--- src/rtl/mips_funct_pkg.sv ---
// Shared MIPS R-type funct codes, write-back source selects and the
// result selector's state encoding.
package mips_funct_pkg;

    localparam logic [5:0] F_AND  = 6'b100100;
    localparam logic [5:0] F_OR   = 6'b100101;
    localparam logic [5:0] F_ADD  = 6'b100000;
    localparam logic [5:0] F_SUB  = 6'b100010;
    localparam logic [5:0] F_SLT  = 6'b101010;
    localparam logic [5:0] F_SRL  = 6'b000010;
    localparam logic [5:0] F_DIVU = 6'b011011;
    localparam logic [5:0] F_MFHI = 6'b010000;
    localparam logic [5:0] F_MFLO = 6'b010010;

    typedef enum logic {
        IDLE      = 1'b0,
        WAIT_HILO = 1'b1
    } state_t;

    // Which bus feeds the register-file write port; SRC_NONE means no write-back.
    typedef enum logic [2:0] {
        SRC_ALU   = 3'd0,
        SRC_SHIFT = 3'd1,
        SRC_HI    = 3'd2,
        SRC_LO    = 3'd3,
        SRC_NONE  = 3'd4
    } src_t;

    typedef struct packed {
        src_t src;
        logic legal;
    } dec_t;

endpackage

--- src/rtl/result_select_reg.sv ---
// Registered write-back result selector: picks ALU/shifter/HI/LO by funct,
// registers it with a one-cycle valid pulse, and stalls MFHI/MFLO behind an
// in-flight divide with a bounded wait.
module result_select_reg
    import mips_funct_pkg::*;
#(
    parameter int WIDTH    = 32,
    parameter int FUNCT_W  = 6,
    parameter int WAIT_MAX = 64
) (
    input  logic               clk,
    input  logic               rst_n,
    input  logic               op_valid,
    output logic               op_ready,
    input  logic [FUNCT_W-1:0] funct,
    input  logic [WIDTH-1:0]   alu_out,
    input  logic [WIDTH-1:0]   shift_out,
    input  logic [WIDTH-1:0]   hi_out,
    input  logic [WIDTH-1:0]   lo_out,
    input  logic               hilo_busy,
    output logic [WIDTH-1:0]   data_out,
    output logic               data_valid,
    output logic               err
);

    localparam int CNT_W = $clog2(WAIT_MAX);
    localparam logic [CNT_W-1:0] CNT_LAST = CNT_W'(WAIT_MAX - 1);

    state_t           state;
    logic             sel_hi;
    logic [CNT_W-1:0] wait_cnt;
    dec_t             dec;
    logic             accept;

    // DIVU is legal but writes nothing back; unknown codes are illegal.
    function automatic dec_t decode(input logic [FUNCT_W-1:0] f);
        dec_t d;
        d.src   = SRC_NONE;
        d.legal = 1'b1;
        case (f)
            F_AND, F_OR, F_ADD, F_SUB, F_SLT: d.src = SRC_ALU;
            F_SRL:                            d.src = SRC_SHIFT;
            F_MFHI:                           d.src = SRC_HI;
            F_MFLO:                           d.src = SRC_LO;
            F_DIVU:                           d.src = SRC_NONE;
            default:                          d.legal = 1'b0;
        endcase
        return d;
    endfunction

    assign dec      = decode(funct);
    assign op_ready = (state == IDLE);
    assign accept   = op_valid && op_ready;

    // Capture the selected source, or park in WAIT_HILO until HI/LO settle.
    always_ff @(posedge clk or negedge rst_n) begin
        if (!rst_n) begin
            state      <= IDLE;
            sel_hi     <= 1'b0;
            wait_cnt   <= '0;
            data_out   <= '0;
            data_valid <= 1'b0;
            err        <= 1'b0;
        end else begin
            data_valid <= 1'b0;
            err        <= 1'b0;
            case (state)
                IDLE: begin
                    if (accept) begin
                        case (dec.src)
                            SRC_ALU: begin
                                data_out   <= alu_out;
                                data_valid <= 1'b1;
                            end
                            SRC_SHIFT: begin
                                data_out   <= shift_out;
                                data_valid <= 1'b1;
                            end
                            SRC_HI, SRC_LO: begin
                                if (hilo_busy) begin
                                    state    <= WAIT_HILO;
                                    sel_hi   <= (dec.src == SRC_HI);
                                    wait_cnt <= '0;
                                end else begin
                                    data_out   <= (dec.src == SRC_HI) ? hi_out : lo_out;
                                    data_valid <= 1'b1;
                                end
                            end
                            default: err <= !dec.legal;
                        endcase
                    end
                end
                WAIT_HILO: begin
                    // A settled divider wins over a timeout landing the same cycle.
                    if (!hilo_busy) begin
                        data_out   <= sel_hi ? hi_out : lo_out;
                        data_valid <= 1'b1;
                        state      <= IDLE;
                    end else if (wait_cnt == CNT_LAST) begin
                        data_out   <= '0;
                        data_valid <= 1'b1;
                        err        <= 1'b1;
                        state      <= IDLE;
                    end else begin
                        wait_cnt <= wait_cnt + 1'b1;
                    end
                end
                default: state <= IDLE;
            endcase
        end
    end

endmodule

--- config.mk ---
export PLATFORM = ihp-sg13g2
export DESIGN_NAME = result_select_reg
export DESIGN_NICKNAME = d
export VERILOG_FILES = /design/src/rtl/mips_funct_pkg.sv /design/src/rtl/result_select_reg.sv
export SDC_FILE = /design/constraint.sdc
export NUM_CORES = 1
export LEC_CHECK = 0
export BUFFER_PORTS_ARGS = -buffer_cell sg13g2_buf_1
export CORE_ASPECT_RATIO = 0.5
export CORE_UTILIZATION = 34
export CTS_CLUSTER_SIZE = 5
export DETAILED_ROUTE_END_ITERATION = 6
export PLACE_DENSITY = 0.7
export SYNTH_ARGS = -nofsm -noshare
export SYNTH_HDL_FRONTEND = slang
export SYNTH_SLANG_ARGS = --single-unit
--- constraint.sdc ---
create_clock -name clk -period 2.14 [get_ports clk]
set_input_delay 0.214 -clock clk [delete_from_list [all_inputs] [get_ports clk]]
set_output_delay 0.214 -clock clk [all_outputs]
set_load 0.1 [all_outputs]
==> results by group, run 1 <==
Layout
  – Ratio of cells with drive above 1 in the final layout: 3.60%
  – Fillcell total: just over 1000
  – Net count, final: roughly 700
  – Inserted Diodes: 0
  – Synthesis-to-layout area growth: 28.6%
  – Number of cells in the finished layout apart from fillers: slightly below 600
  – Finished layout cell area: roughly 7000 um2
  – Most frequent cells in the layout: 224 x buf_1, 105 x o21ai_1, 42 x dfrbpq_1, 39 x nand3_1, 37 x nand4_1
  – Share of the core filled with cells: between 40% and 50%
  – Most common cell after layout, fill and taps aside: buf_1

Die
  – Area of the core region: ~16000 um2
  – Placement row count: 23
  – N_taps: 0
  – Initial Util: a little over a third
  – Number of top-level pins: ~170
  – Die footprint: 27100 um2
  – Height of the die: 126 um
  – Horizontal extent of the die: between 200 and 250 um

STA
  – Setup-violating endpoint count in the final report: 0
  – Worst clock skew: between 0.0015 and 0.002 ns
  – Final number of hold-violating endpoints: 0
  – Number of max-fanout violations in the final report: 0
  – Final min period: 1.64 ns
  – Maximum clock frequency: between 0.6 and 0.7 GHz
  – Tcrit/Tclk final: 76.7%
  – Unrepaired setup endpoints after global routing: false
  – Actual transition at the worst max-transition pin: ~0.46 ns
  – Worst relative slew slack: 81.8%
  – Final slew viol count: 0
  – Total negative slack: 0 ns

Flow run
  – Max-capacitance violation count: 0

Yosys
  – Leading area contributor after synthesis: dfrbpq_1
  – Cell count after synthesis: around 380
  – Netlist area before placement: between 5000 and 6000 um2
  – Portion of synthesized cell area occupied by the leading cell type: 36.9%
  – Top cells by area, synth: dfrbpq_1 37%, o21ai_1 17%, mux2_1 11%
  – Number of warnings issued by yosys: 1
  – Most used flip-flop cell after synthesis: dfrbpq_1
  – Number of nets in the synthesized netlist: 514
  – Library cells used by synthesis: 26
  – Post-synthesis area per instance: around 15 um2
  – Count of state elements after synthesis: 42
  – Sequential fraction of the synthesis area: between 30% and 40%

Clock tree
  – CTS H-tree lvls: 3
  – Post-CTS Setup Repair Bufs: 0
  – Clock slew seen by the registers of the worst setup and hold paths: 0.03 ns
  – TritonCTS buffer count: 9
  – Root Buffer Master: buf_8
  – Total of cells resized after clock tree synthesis: 0
  – Number of clock sinks seen by CTS: between 40 and 50
  – CTS Hold Buffers Added: 0
  – CTS tree: done
  – Number of buffers on the longest clock path: 2
  – Insertion delay to the later sink of the worst-skew pair: around 0.17 ns

Setup path
  – Setup Crit Path Kind: in -> reg
  – Worst Path Required: 2.19 ns
  – Startpoint types: input port
  – R2R Setup Slk: around 0.59 ns
  – Critical path endpoint category: flop
  – Largest fanout on the critical path: 8
  – Arrival time at the worst endpoint: approximately 1.7 ns
  – FF-to-FF Start: wait_cnt[0]
  – Number of cells traversed by the worst register-to-register path: 7
  – Worst reg2reg path endpoint: data_out[15]

Global routing
  – Number of antenna violations at the first check in global routing: 0
  – Maximum number of pins on one net before global-route repair: 9
  – Global routing usage summed across all routing layers: under 10%
  – Number of global-route vias before repair: approximately 3700
  – Wire length of the first global-routing pass: about 26000 um
  – Final global-route overflow total: 0

Min path
  – Number of cells on the worst hold path: 2
  – Hold_sp: funct[1]
  – Endpoint with the worst hold slack: sel_hi
  – Worst hold path class: in -> reg

Power and ir drop
  – Total internal power: ~2.0 mW
  – Clock share of power: between 15 and 20%
  – Net switching fraction of the power: 38.8%
  – Share of total power in sequential cells: a little under half
  – Largest voltage drop on the vdd net: 11.0 mV
  – Power spent charging and discharging nets: 1.25 mW
  – Relative contribution of combinational cells to total power: 37.5%
  – Power per cell area: between 400 and 500 nW/um2
  – Power consumption: between 3 and 4 mW
  – Static leakage: around 550 nW

Place
  – Post-DP Area: 6930 um2
  – Total of buffers placed on input and output ports: 172
  – Final weighted congestion of routability-driven global placement: 0.545
  – Detail Placement HPWL: between 10000 and 15000 um
  – Number of placed cells counting well taps: ~570

Detailed routing
  – Total wire length after detailed routing: 17200 um
  – Starting DRC count in detailed routing: ~300
  – Detail-routed via count per cell: just over 6
  – DRC violation count after routing: 0
  – Number of nets with antenna violations after routing: 0
  – Count of TritonRoute iterations in the first routing pass: 4
  – Total via count after detailed routing: roughly 3600
  – Drt wl/cell: 29.5 um

Status
  – Run status: finished, final reports clean
## worst max path at each step
stage,from,end,slack (ns),cells past startpoint
2_1_floorplan,state,data_out[0],0.68,8
3_3_place_gp,funct[1],data_out[20],0.42,9
3_5_place_dp,funct[1],data_out[15],0.35,8
4_1_cts,funct[1],data_out[18],0.53,8
5_1_grt,funct[1],data_out[19],0.39,9
6_report,funct[1],data_out[15],0.50,9
## kinds of logic (layout without fill, tap and decap cells)
| logic type | Yosys count | count (layout) | share of synthesized area (%) |
|---|---|---|---|
| AO/OA/AOI/OAI | 144 | 144 | 25.9 |
| AND/OR/NAND/NOR | 112 | 112 | 19.7 |
| buffers and inverters | 45 | 253 | 6.83 |
| flip-flops | 42 | 42 | 36.9 |
| multiplexers | 33 | 33 | 10.7 |
## power by group through the flow
stage / clock [mW] / combinational [mW] / sequential [mW]
after floorplan: 0 / 0.239 / 2.19
after global placement: 0 / 1.20 / 1.50
after detailed placement: 0 / 1.22 / 1.49
after CTS: 0.540 / 1.22 / 1.49
after global routing: 0.577 / 1.27 / 1.51
final: 0.529 / 1.21 / 1.49
## per-layer routing
layer,GRT usage [%],wire (um),vias up
Metal1,-,-,1848
Metal2,22.4,9630,1651
Metal3,12.0,6950,120
Metal4,0,622,0
Metal5,0,0,-
## state kept, by name, indices dropped and copies added (netlist names)
signal      count
err             1
state           1
data_valid      1
data_out       32
wait_cnt        6
sel_hi          1
## synth_stat cells, types with 4 or more instances
cell / n
a21o_1: 34
buf_1: 30
buf_2: 5
dfrbpq_1: 42
inv_1: 6
mux2_1: 33
nand2_1: 9
nand2b_1: 4
nand3_1: 39
nand4_1: 37
nor2_1: 6
nor3_1: 4
o21ai_1: 105
## metrics by stage
stage | hold WS [ns] | worst slack (ns)
after CTS | 0.276 | 0.535
after global placement | 0.307 | 0.419
after detailed placement | 0.299 | 0.345
final | 0.287 | 0.498
after floorplan | 0.271 | 0.683
after global routing | 0.301 | 0.390
## worst max-delay path, stage by stage
cell and delay [ns]:
buf_1 0.11, nor2b_1 0.31, buf_1 0.23, buf_1 0.20, buf_1 0.21, nand4_1 0.14, a21o_1 0.13, nand3_1 0.04
mux2_1 0.10
## final cells by class
type                    count  area (um2)  share of cell area [%]
flip-flops and latches     42        2060                    28.7
clock buffers               9         212                    2.96
clock inverters             6        32.7                   0.455
multi-input cells         289        3140                    43.8
inverters                   6        32.7                   0.455
repair buffers            232        1700                    23.7
Note: power is estimated with default switching activity, not from simulation.
==> inputs of run 2 (changes only) <==
--- a/config.mk
+++ b/config.mk
@@ -5,12 +5,13 @@
 export SDC_FILE = /design/constraint.sdc
 export NUM_CORES = 1
 export LEC_CHECK = 0
+export ABC_AREA = 1
 export BUFFER_PORTS_ARGS = -buffer_cell sg13g2_buf_1
 export CORE_ASPECT_RATIO = 0.5
 export CORE_UTILIZATION = 34
 export CTS_CLUSTER_SIZE = 5
 export DETAILED_ROUTE_END_ITERATION = 6
-export PLACE_DENSITY = 0.7
+export PLACE_DENSITY = 0.67
 export SYNTH_ARGS = -nofsm -noshare
 export SYNTH_HDL_FRONTEND = slang
 export SYNTH_SLANG_ARGS = --single-unit
==> constraint.sdc (replaced) <==
create_clock -name clk -period 1.6 [get_ports clk]
set_input_delay 0.16 -clock clk [delete_from_list [all_inputs] [get_ports clk]]
set_output_delay 0.16 -clock clk [all_outputs]
set_load 0.1 [all_outputs]
==> run 2 against run 1 <==
  * Wire length grew 22%
  * Sequential cell count is the same
  * Clock power grew 37%
  * Critical path type is now reg -> reg
  * Critical endpoint is now data_out[14]
  * Largest power group unchanged
  * Highest routed layer is now Metal5
==> results by group, run 2 <==
Status
  – Run status: finished, final reports clean

Detailed routing
  – Detailed-routing wirelength on Metal2: 11400 um (+18%)
  – Number of nets with antenna violations after routing: 0 (unchanged)
  – DRC violation count after routing: 0 (unchanged)
  – Total via count after detailed routing: 4863 (+34%)
  – Count of TritonRoute iterations in the first routing pass: 5 (+1)
  – Total wire length after detailed routing: 21100 um (+22%)
  – Drt wl/cell: 25.4 um (-14%)
  – Starting DRC count in detailed routing: 344 (+14%)
  – Sum of Metal3 wire segment lengths after detailed routing: 8740 um (+26%)
  – Detail-routed via count per cell: 5.87 (-5.2%)
  – Metal4 wire len: 921 um (+48%)

Power and ir drop
  – Power spent charging and discharging nets: 1.50 mW (+20%)
  – Largest voltage drop on the vdd net: 23.2 mV (+110%)
  – Clock share of power: 18.5% (+2.1 points)
  – Total internal power: 2.41 mW (+22%)
  – Relative contribution of combinational cells to total power: 35.6% (-1.9 points)
  – Power per cell area: 460 nW/um2 (+2.5%)
  – Net switching fraction of the power: 38.4% (-0.38 points)
  – Static leakage: 728 nW (+31%)
  – Share of total power in sequential cells: 45.9% (-0.2 points)

Min path
  – Endpoint with the worst hold slack: err
  – Worst hold path class: in -> reg
  – Number of cells on the worst hold path: 3 (+1)
  – Hold_sp: op_valid

Yosys
  – Cell with the most instances after synthesis: nand2_1
  – Netlist area before placement: 6910 um2 (+24%)
  – XOR/XNOR Fraction of Synth Area: 0% (unchanged)
  – Number of nets in the synthesized netlist: 755 (+47%)
  – Top cells by area, synth: dfrbpq_1 30%, nand2_1 21%, nand3_1 9.1%
  – Synthesized-area fraction occupied by ao, oa, aoi and oai cells: 14.1% (-12 points)
  – Area share of and/or/nand/nor cells after synthesis: 45.3% (+26 points)
  – Most frequent cells after synthesis: 203 x nand2_1, 69 x nand3_1, 67 x o21ai_1
  – Most used flip-flop cell after synthesis: dfrbpq_1
  – Portion of synthesized cell area occupied by the leading cell type: 29.8% (-7.1 points)
  – Post-synthesis area per instance: 11.2 um2 (-25%)
  – Sequential fraction of the synthesis area: 29.8% (-7.1 points)
  – Leading area contributor after synthesis: dfrbpq_1
  – Count of state elements after synthesis: 42 (unchanged)
  – Number of warnings issued by yosys: 1 (unchanged)
  – Portion of netlist area occupied by mux cells: 0% (-11 points)
  – Library cells used by synthesis: 21 (-19%)
  – Combinational family with the most area after synthesis: simple AND/OR/NAND/NOR gates
  – Cell count after synthesis: 617 (+64%)

Layout
  – Reg with most FFs: data_out
  – Reg area: 2060 um2 (unchanged)
  – Number of flip-flops under the largest register name: 32 (unchanged)
  – Net count, final: 962 (+34%)
  – Number of cells in the finished layout apart from fillers: 828 (+42%)
  – Fillcell total: 1322 (+30%)
  – Most frequent cells in the layout: 237 x buf_1, 203 x nand2_1, 69 x nand3_1, 67 x o21ai_1, 47 x inv_1
  – Synthesis-to-layout area growth: 22.9%
  – Ratio of cells with drive above 1 in the final layout: 7.73% (+4.1 points)
  – Share of the core filled with cells: 43.0% (-2.8 points)
  – Total area of multi-input combinational cells: 4100 um2 (+31%)
  – Inserted Diodes: 0 (unchanged)
  – Largest registers in the final layout: data_out: 32 flops, wait_cnt: 6 flops
  – Most common cell after layout, fill and taps aside: buf_1

Die
  – N_taps: 0 (unchanged)
  – Horizontal extent of the die: 237 um (+9.4%)
  – Initial Util: 34.9% (-0.61 points)
  – Area of the core region: 19800 um2 (+26%)
  – Number of top-level pins: 173 (unchanged)
  – Placement row count: 26 (+13%)
  – Height of the die: 136 um (+8.1%)
  – Die footprint: 32100 um2 (+18%)

Setup path
  – Startpoint types: flop
  – Critical path endpoint category: flop
  – Worst Path Required: 1.66 ns (-0.53 ns)
  – Largest fanout on the critical path: 8 (unchanged)
  – Number of cells traversed by the worst register-to-register path: 11 (+4)
  – Worst reg2reg path endpoint: data_out[14]
  – R2R Setup Slk: 0.19 ns (-0.40 ns)
  – Arrival time at the worst endpoint: 1.46 ns (-0.24 ns)
  – Setup Crit Path Kind: reg -> reg
  – FF-to-FF Start: wait_cnt[0]

STA
  – Final min period: 1.41 ns
  – Unrepaired setup endpoints after global routing: false
  – Worst clock skew: 0.00346 ns (+0.00187 ns)
  – Number of max-fanout violations in the final report: 0 (unchanged)
  – Actual transition at the worst max-transition pin: 0.456 ns (+0.000233 ns)
  – Final number of hold-violating endpoints: 0 (unchanged)
  – Fin Hold WS: 0.190 ns (-0.0969 ns)
  – Worst relative slew slack: 81.8% (about the same)
  – Setup-violating endpoint count in the final report: 0 (unchanged)
  – Tcrit/Tclk final: about 88%
  – Maximum clock frequency: 0.710 GHz
  – Final slew viol count: 0 (unchanged)
  – Total negative slack: 0 ns (unchanged)

Place
  – Final weighted congestion of routability-driven global placement: 0.492 (-9.8%)
  – Detail Placement HPWL: 17800 um (+21%)
  – Number of placed cells counting well taps: 813 (+43%)
  – Total of buffers placed on input and output ports: 172 (unchanged)

Clock tree
  – CTS tree: done
  – Root Buffer Master: buf_8
  – Number of clock sinks seen by CTS: 42 (unchanged)
  – TritonCTS buffer count: 9 (unchanged)
  – CTS H-tree lvls: 3 (unchanged)
  – Clock slew seen by the registers of the worst setup and hold paths: 0.03 ns (about the same)
  – Number of buffers on the longest clock path: 2 (unchanged)
  – CTS Hold Buffers Added: 0 (unchanged)
  – Insertion delay to the later sink of the worst-skew pair: 0.17 ns (about the same)

Global routing
  – Wire length of the first global-routing pass: 32200 um (+26%)
  – Final global-route overflow total: 0 (unchanged)
  – Maximum number of pins on one net before global-route repair: 9 (unchanged)
  – Number of antenna violations at the first check in global routing: 0 (unchanged)
  – Global routing usage summed across all routing layers: 8.64% (+0.36 points)
  – Number of global-route vias before repair: 4755 (+30%)

Flow run
  – Max-capacitance violation count: 0 (unchanged)
[run 2: cell types whose count changed after synthesis, moves of 30 or more]
| cell | change |
|---|---|
| a21oi_1 | +38 |
| inv_1 | +35 |
| o21ai_1 | -38 |
| nand2_2 | +34 |
| nand3_1 | +30 |
| nand2_1 | +194 |
| mux2_1 | -33 |
| a21o_1 | -34 |
[run 2: worst max-delay path by stage]
stage / startpoint / cells after the start / slack, ns / to
after floorplan: state / 6 / 0.29 / sel_hi
after global placement: funct[4] / 13 / 0.15 / data_out[24]
final: wait_cnt[0] / 11 / 0.19 / data_out[14]
after CTS: wait_cnt[0] / 11 / 0.14 / data_out[1]
after global routing: wait_cnt[0] / 11 / 0.02 / data_out[14]
after detailed placement: funct[1] / 13 / 0.15 / data_out[29]
[run 2: repair_timing]
item | in CTS | in global routing
gates resized for setup | 0 | 2
endpoints found under the setup margin | 0 | 6
setup buffers | 0 | 0
[run 2: cell type report]
| cell class | instances | share of cell area, % |
|---|---|---|
| Inverter | 43 | 2.88 |
| Sequential cell | 42 | 24.2 |
| Clock inverter | 6 | 0.385 |
| Multi-Input combinational cell | 479 | 48.3 |
| Timing Repair Buffer | 249 | 21.7 |
| Clock buffer | 9 | 2.50 |
[run 2: per-stage QoR]
stage          total power [mW]  cell area, um2  setup WS [ns]
6_report                   3.91            8490          0.192
5_1_grt                    4.08            8490         0.0200
4_1_cts                    3.94            8490          0.140
3_5_place_dp               3.21            8240          0.147
3_3_place_gp               3.20            8240          0.152
2_1_floorplan              2.86            6910          0.292
[run 2: power groups by stage]
| stage | registers [mW] | logic, mW | clock network [mW] |
|---|---|---|---|
| 2_1_floorplan | 2.55 | 0.314 | 0 |
| 3_3_place_gp | 1.81 | 1.39 | 0 |
| 3_5_place_dp | 1.81 | 1.40 | 0 |
| 4_1_cts | 1.80 | 1.40 | 0.736 |
| 5_1_grt | 1.81 | 1.48 | 0.778 |
| 6_report | 1.79 | 1.39 | 0.724 |
[run 2: cells by family after synthesis]
logic type	after synthesis
buf+inv	96
flops	42
compound gates	107
simple gates	372
[run 2: routing by layer]
metal   GRT usage [%]  share of wire (%)
Metal2           22.4                 54
Metal3           13.2                 41
Metal4         0.0983                4.4
Metal5              0              0.043
[run 2: worst max-delay path, stage by stage, from the launching register on]
cell	delay [ns]
dfrbpq_1	0.21
nand2_2	0.09
nor2b_2	0.07
nand2_2	0.08
nor2b_2	0.09
nand2_2	0.06
nor2_1	0.10
nor2_2	0.08
nor2_2	0.18
buf_2	0.21
nand2_1	0.09
nand2_1	0.04
==> inputs of run 3 (changes only) <==
--- a/config.mk
+++ b/config.mk
@@ -12,6 +12,7 @@
 export CTS_CLUSTER_SIZE = 5
 export DETAILED_ROUTE_END_ITERATION = 6
 export PLACE_DENSITY = 0.67
+export REMOVE_ABC_BUFFERS = 1
 export SYNTH_ARGS = -nofsm -noshare
 export SYNTH_HDL_FRONTEND = slang
 export SYNTH_SLANG_ARGS = --single-unit
==> constraint.sdc (replaced) <==
create_clock -name clk -period 1.4 [get_ports clk]
set_input_delay 0.14 -clock clk [delete_from_list [all_inputs] [get_ports clk]]
set_output_delay 0.14 -clock clk [all_outputs]
set_load 0.1 [all_outputs]
==> run 3 against run 2 <==
  * Sequential cell count is the same
  * Clock skew shrank 0.00071 ns
  * Register-to-register slack lost 0.05 ns
  * Clock-buffer cell count is the same
  * Core utilization grew 1.5 points
  * Power grew 15%
  * Clock power grew 12%
  * Maximum frequency grew 12%
  * Die area is the same
  * Design area grew 3.5%
  * Critical path type unchanged
==> results by group, run 3 (same netlist as run 2, synthesis figures left out) <==
Setup path
  – Startpoint types: flop
  – Biggest cell delay along the critical path: 0.21 ns (about the same)
  – Worst reg2reg path endpoint: data_out[13]
  – CP cell instances: nand2_2, nor2b_2, nand2_2, nor2b_2, nand2_2, nor2_2, nor2_2, nor2_2, buf_8, buf_4, nand2_1, nand2_1
  – R2R Setup Slk: 0.14 ns (-0.05 ns)
  – Critical path endpoint category: flop
  – Cell with the largest stage delay on the worst path: dfrbpq_1
  – Arrival time at the worst endpoint: 1.32 ns (-0.14 ns)
  – Largest fanout on the critical path: 8 (unchanged)
  – Worst Path Required: 1.46 ns (-0.20 ns)
  – Setup Crit Path Kind: reg -> reg
  – Number of cells traversed by the worst register-to-register path: 12 (+1)
  – FF-to-FF Start: wait_cnt[0]

Place
  – Final weighted congestion of routability-driven global placement: 0.502 (+2.0%)
  – Post-DP Area: 8450 um2 (+2.5%)
  – Pre-CTS worst setup slack: -0.0100 ns (-0.157 ns)
  – Detail Placement HPWL: 17800 um (about the same)
  – Total of buffers placed on input and output ports: 172 (unchanged)
  – Number of placed cells counting well taps: 823 (+1.2%)

Clock tree
  – TritonCTS buffer count: 9 (unchanged)
  – CTS Hold Buffers Added: 0 (unchanged)
  – Clock slew seen by the registers of the worst setup and hold paths: 0.03 ns (about the same)
  – Root Buffer Master: buf_8
  – CTS tree: done
  – CTS H-tree lvls: 3 (unchanged)
  – Insertion delay to the later sink of the worst-skew pair: 0.17 ns (about the same)
  – Number of clock sinks seen by CTS: 42 (unchanged)
  – Number of buffers on the longest clock path: 2 (unchanged)

Layout
  – Net count, final: 977 (+1.6%)
  – Largest registers in the final layout: data_out: 32 flops, wait_cnt: 6 flops
  – Number of flip-flops under the largest register name: 32 (unchanged)
  – Reg with most FFs: data_out
  – Ratio of cells with drive above 1 in the final layout: 9.13% (+1.4 points)
  – Inserted Diodes: 0 (unchanged)
  – Finished layout cell area: 8790 um2 (+3.5%)
  – Most common cell after layout, fill and taps aside: buf_1
  – Most frequent cells in the layout: 240 x buf_1, 203 x nand2_1, 69 x nand3_1, 67 x o21ai_1, 47 x inv_1
  – Number of cells in the finished layout apart from fillers: 843 (+1.8%)
  – Fillcell total: 1287 (-2.6%)
  – Synthesis-to-layout area growth: 27.2%

Die
  – Die footprint: 32100 um2 (unchanged)
  – Height of the die: 136 um (unchanged)
  – N_taps: 0 (unchanged)
  – Initial Util: 34.9% (unchanged)
  – Number of top-level pins: 173 (unchanged)
  – Area of the core region: 19800 um2 (unchanged)
  – Placement row count: 26 (unchanged)
  – Horizontal extent of the die: 237 um (unchanged)

Detailed routing
  – Number of nets with antenna violations after routing: 0 (unchanged)
  – Starting DRC count in detailed routing: 347 (+0.87%)
  – Total via count after detailed routing: 4913 (+1.0%)
  – Drt wl/cell: 24.7 um (-3.0%)
  – Total wire length after detailed routing: 20800 um (-1.3%)
  – Detail-routed via count per cell: 5.83 (-0.77%)
  – Count of TritonRoute iterations in the first routing pass: 4 (-1)
  – DRC violation count after routing: 0 (unchanged)

Min path
  – Endpoint with the worst hold slack: err
  – Worst hold path class: in -> reg
  – Number of cells on the worst hold path: 3 (unchanged)
  – Hold_sp: op_valid

STA
  – Worst clock skew: 0.00276 ns (-0.000707 ns)
  – Unrepaired setup endpoints after global routing: false
  – Tcrit/Tclk final: 90.1% (+2.1 points)
  – Worst relative slew slack: 82.1% (+0.35 points)
  – Setup-violating endpoint count in the final report: 0 (unchanged)
  – Final number of hold-violating endpoints: 0 (unchanged)
  – Number of max-fanout violations in the final report: 0 (unchanged)
  – Final slew viol count: 0 (unchanged)
  – Total negative slack: 0 ns (unchanged)
  – Final min period: 1.26 ns (-0.146 ns)
  – Maximum clock frequency: 0.792 GHz (+12%)
  – Minimum setup slack in the final design: 0.138 ns (-0.0539 ns)
  – Actual transition at the worst max-transition pin: 0.448 ns (-0.00883 ns)

Power and ir drop
  – Net switching fraction of the power: 38.0% (-0.33 points)
  – Power per cell area: 510 nW/um2 (+11%)
  – Total internal power: 2.77 mW (+15%)
  – Static leakage: 721 nW (-0.93%)
  – Power consumption: 4.48 mW (+15%)
  – Clock share of power: 18.0% (-0.5 points)
  – Share of total power in sequential cells: 46.0% (about the same)
  – Largest voltage drop on the vdd net: 14.8 mV (-36%)
  – Relative contribution of combinational cells to total power: 36.0% (+0.4 points)
  – Power spent charging and discharging nets: 1.70 mW (+14%)

Global routing
  – Global routing usage summed across all routing layers: 8.45% (-0.20 points)
  – Wire length of the first global-routing pass: 31400 um (-2.6%)
  – Number of global-route vias before repair: 4766 (+0.23%)
  – Number of antenna violations at the first check in global routing: 0 (unchanged)
  – Maximum number of pins on one net before global-route repair: 9 (unchanged)
  – Final global-route overflow total: 0 (unchanged)

Flow run
  – Max-capacitance violation count: 0 (unchanged)

Status
  – Run status: finished, final reports clean
run 3: changes by cell type in the layout (fill, tap and decap cells not counted), sizes merged:
cell,change
buf,+15
run 3: power by group through the flow:
stage               clock, mW  combinational (mW)  sequential [mW]
detailed placement          0                1.62             2.07
CTS                     0.829                1.61             2.07
global placement            0                1.60             2.08
finish                  0.808                1.61             2.06
floorplan                   0               0.288             2.94
global route            0.877                1.71             2.08
run 3: worst max path at each step:
stage / endpoint / startpoint / slack (ns) / cells after the start
final: data_out[13] / wait_cnt[0] / 0.14 / 12
after global routing: data_out[13] / wait_cnt[0] / 0.003 / 12
after CTS: data_out[14] / wait_cnt[0] / 0.03 / 12
after detailed placement: data_out[21] / funct[1] / -0.01 / 12
after global placement: data_out[21] / funct[1] / 0.03 / 12
after floorplan: data_valid / funct[1] / -1.17 / 8
run 3: metrics by stage:
stage	utilization, %	hold slack (ns)
after floorplan	-	0.222
after global placement	42.8	0.282
after detailed placement	42.8	0.283
after CTS	44.0	0.190
after global routing	44.5	0.204
final	44.5	0.203
run 3: layout make-up:
cell class	count	area [um2]	share of cell area, %
Clock inverter	6	32.7	0.372
Inverter	43	245	2.79
Sequential cell	42	2060	23.4
Clock buffer	9	212	2.42
Multi-Input combinational cell	479	4100	46.7
Timing Repair Buffer	264	2140	24.3
run 3: what timing repair did:
action / 4_1_cts / 5_1_grt
hold endpoints to repair: 0 / 0
resized for setup: 0 / 8
setup endpoints to repair: 0 / 32
setup buffers: 0 / 5
run 3: layer usage:
metal | global-route usage (%) | vias up | wire length, um
Metal5 | 0 | - | 0
Metal4 | 0.421 | 2 | 953
Metal3 | 12.0 | 170 | 8040
Metal2 | 22.7 | 2235 | 11800
Metal1 | - | 2506 | -
run 3: worst max-delay path: cells and delay by family (launching register included):
family	cells	cell delay (ns)
buffers and inverters	2	0.23
DFF	1	0.21
and+or+nand+nor	10	0.70
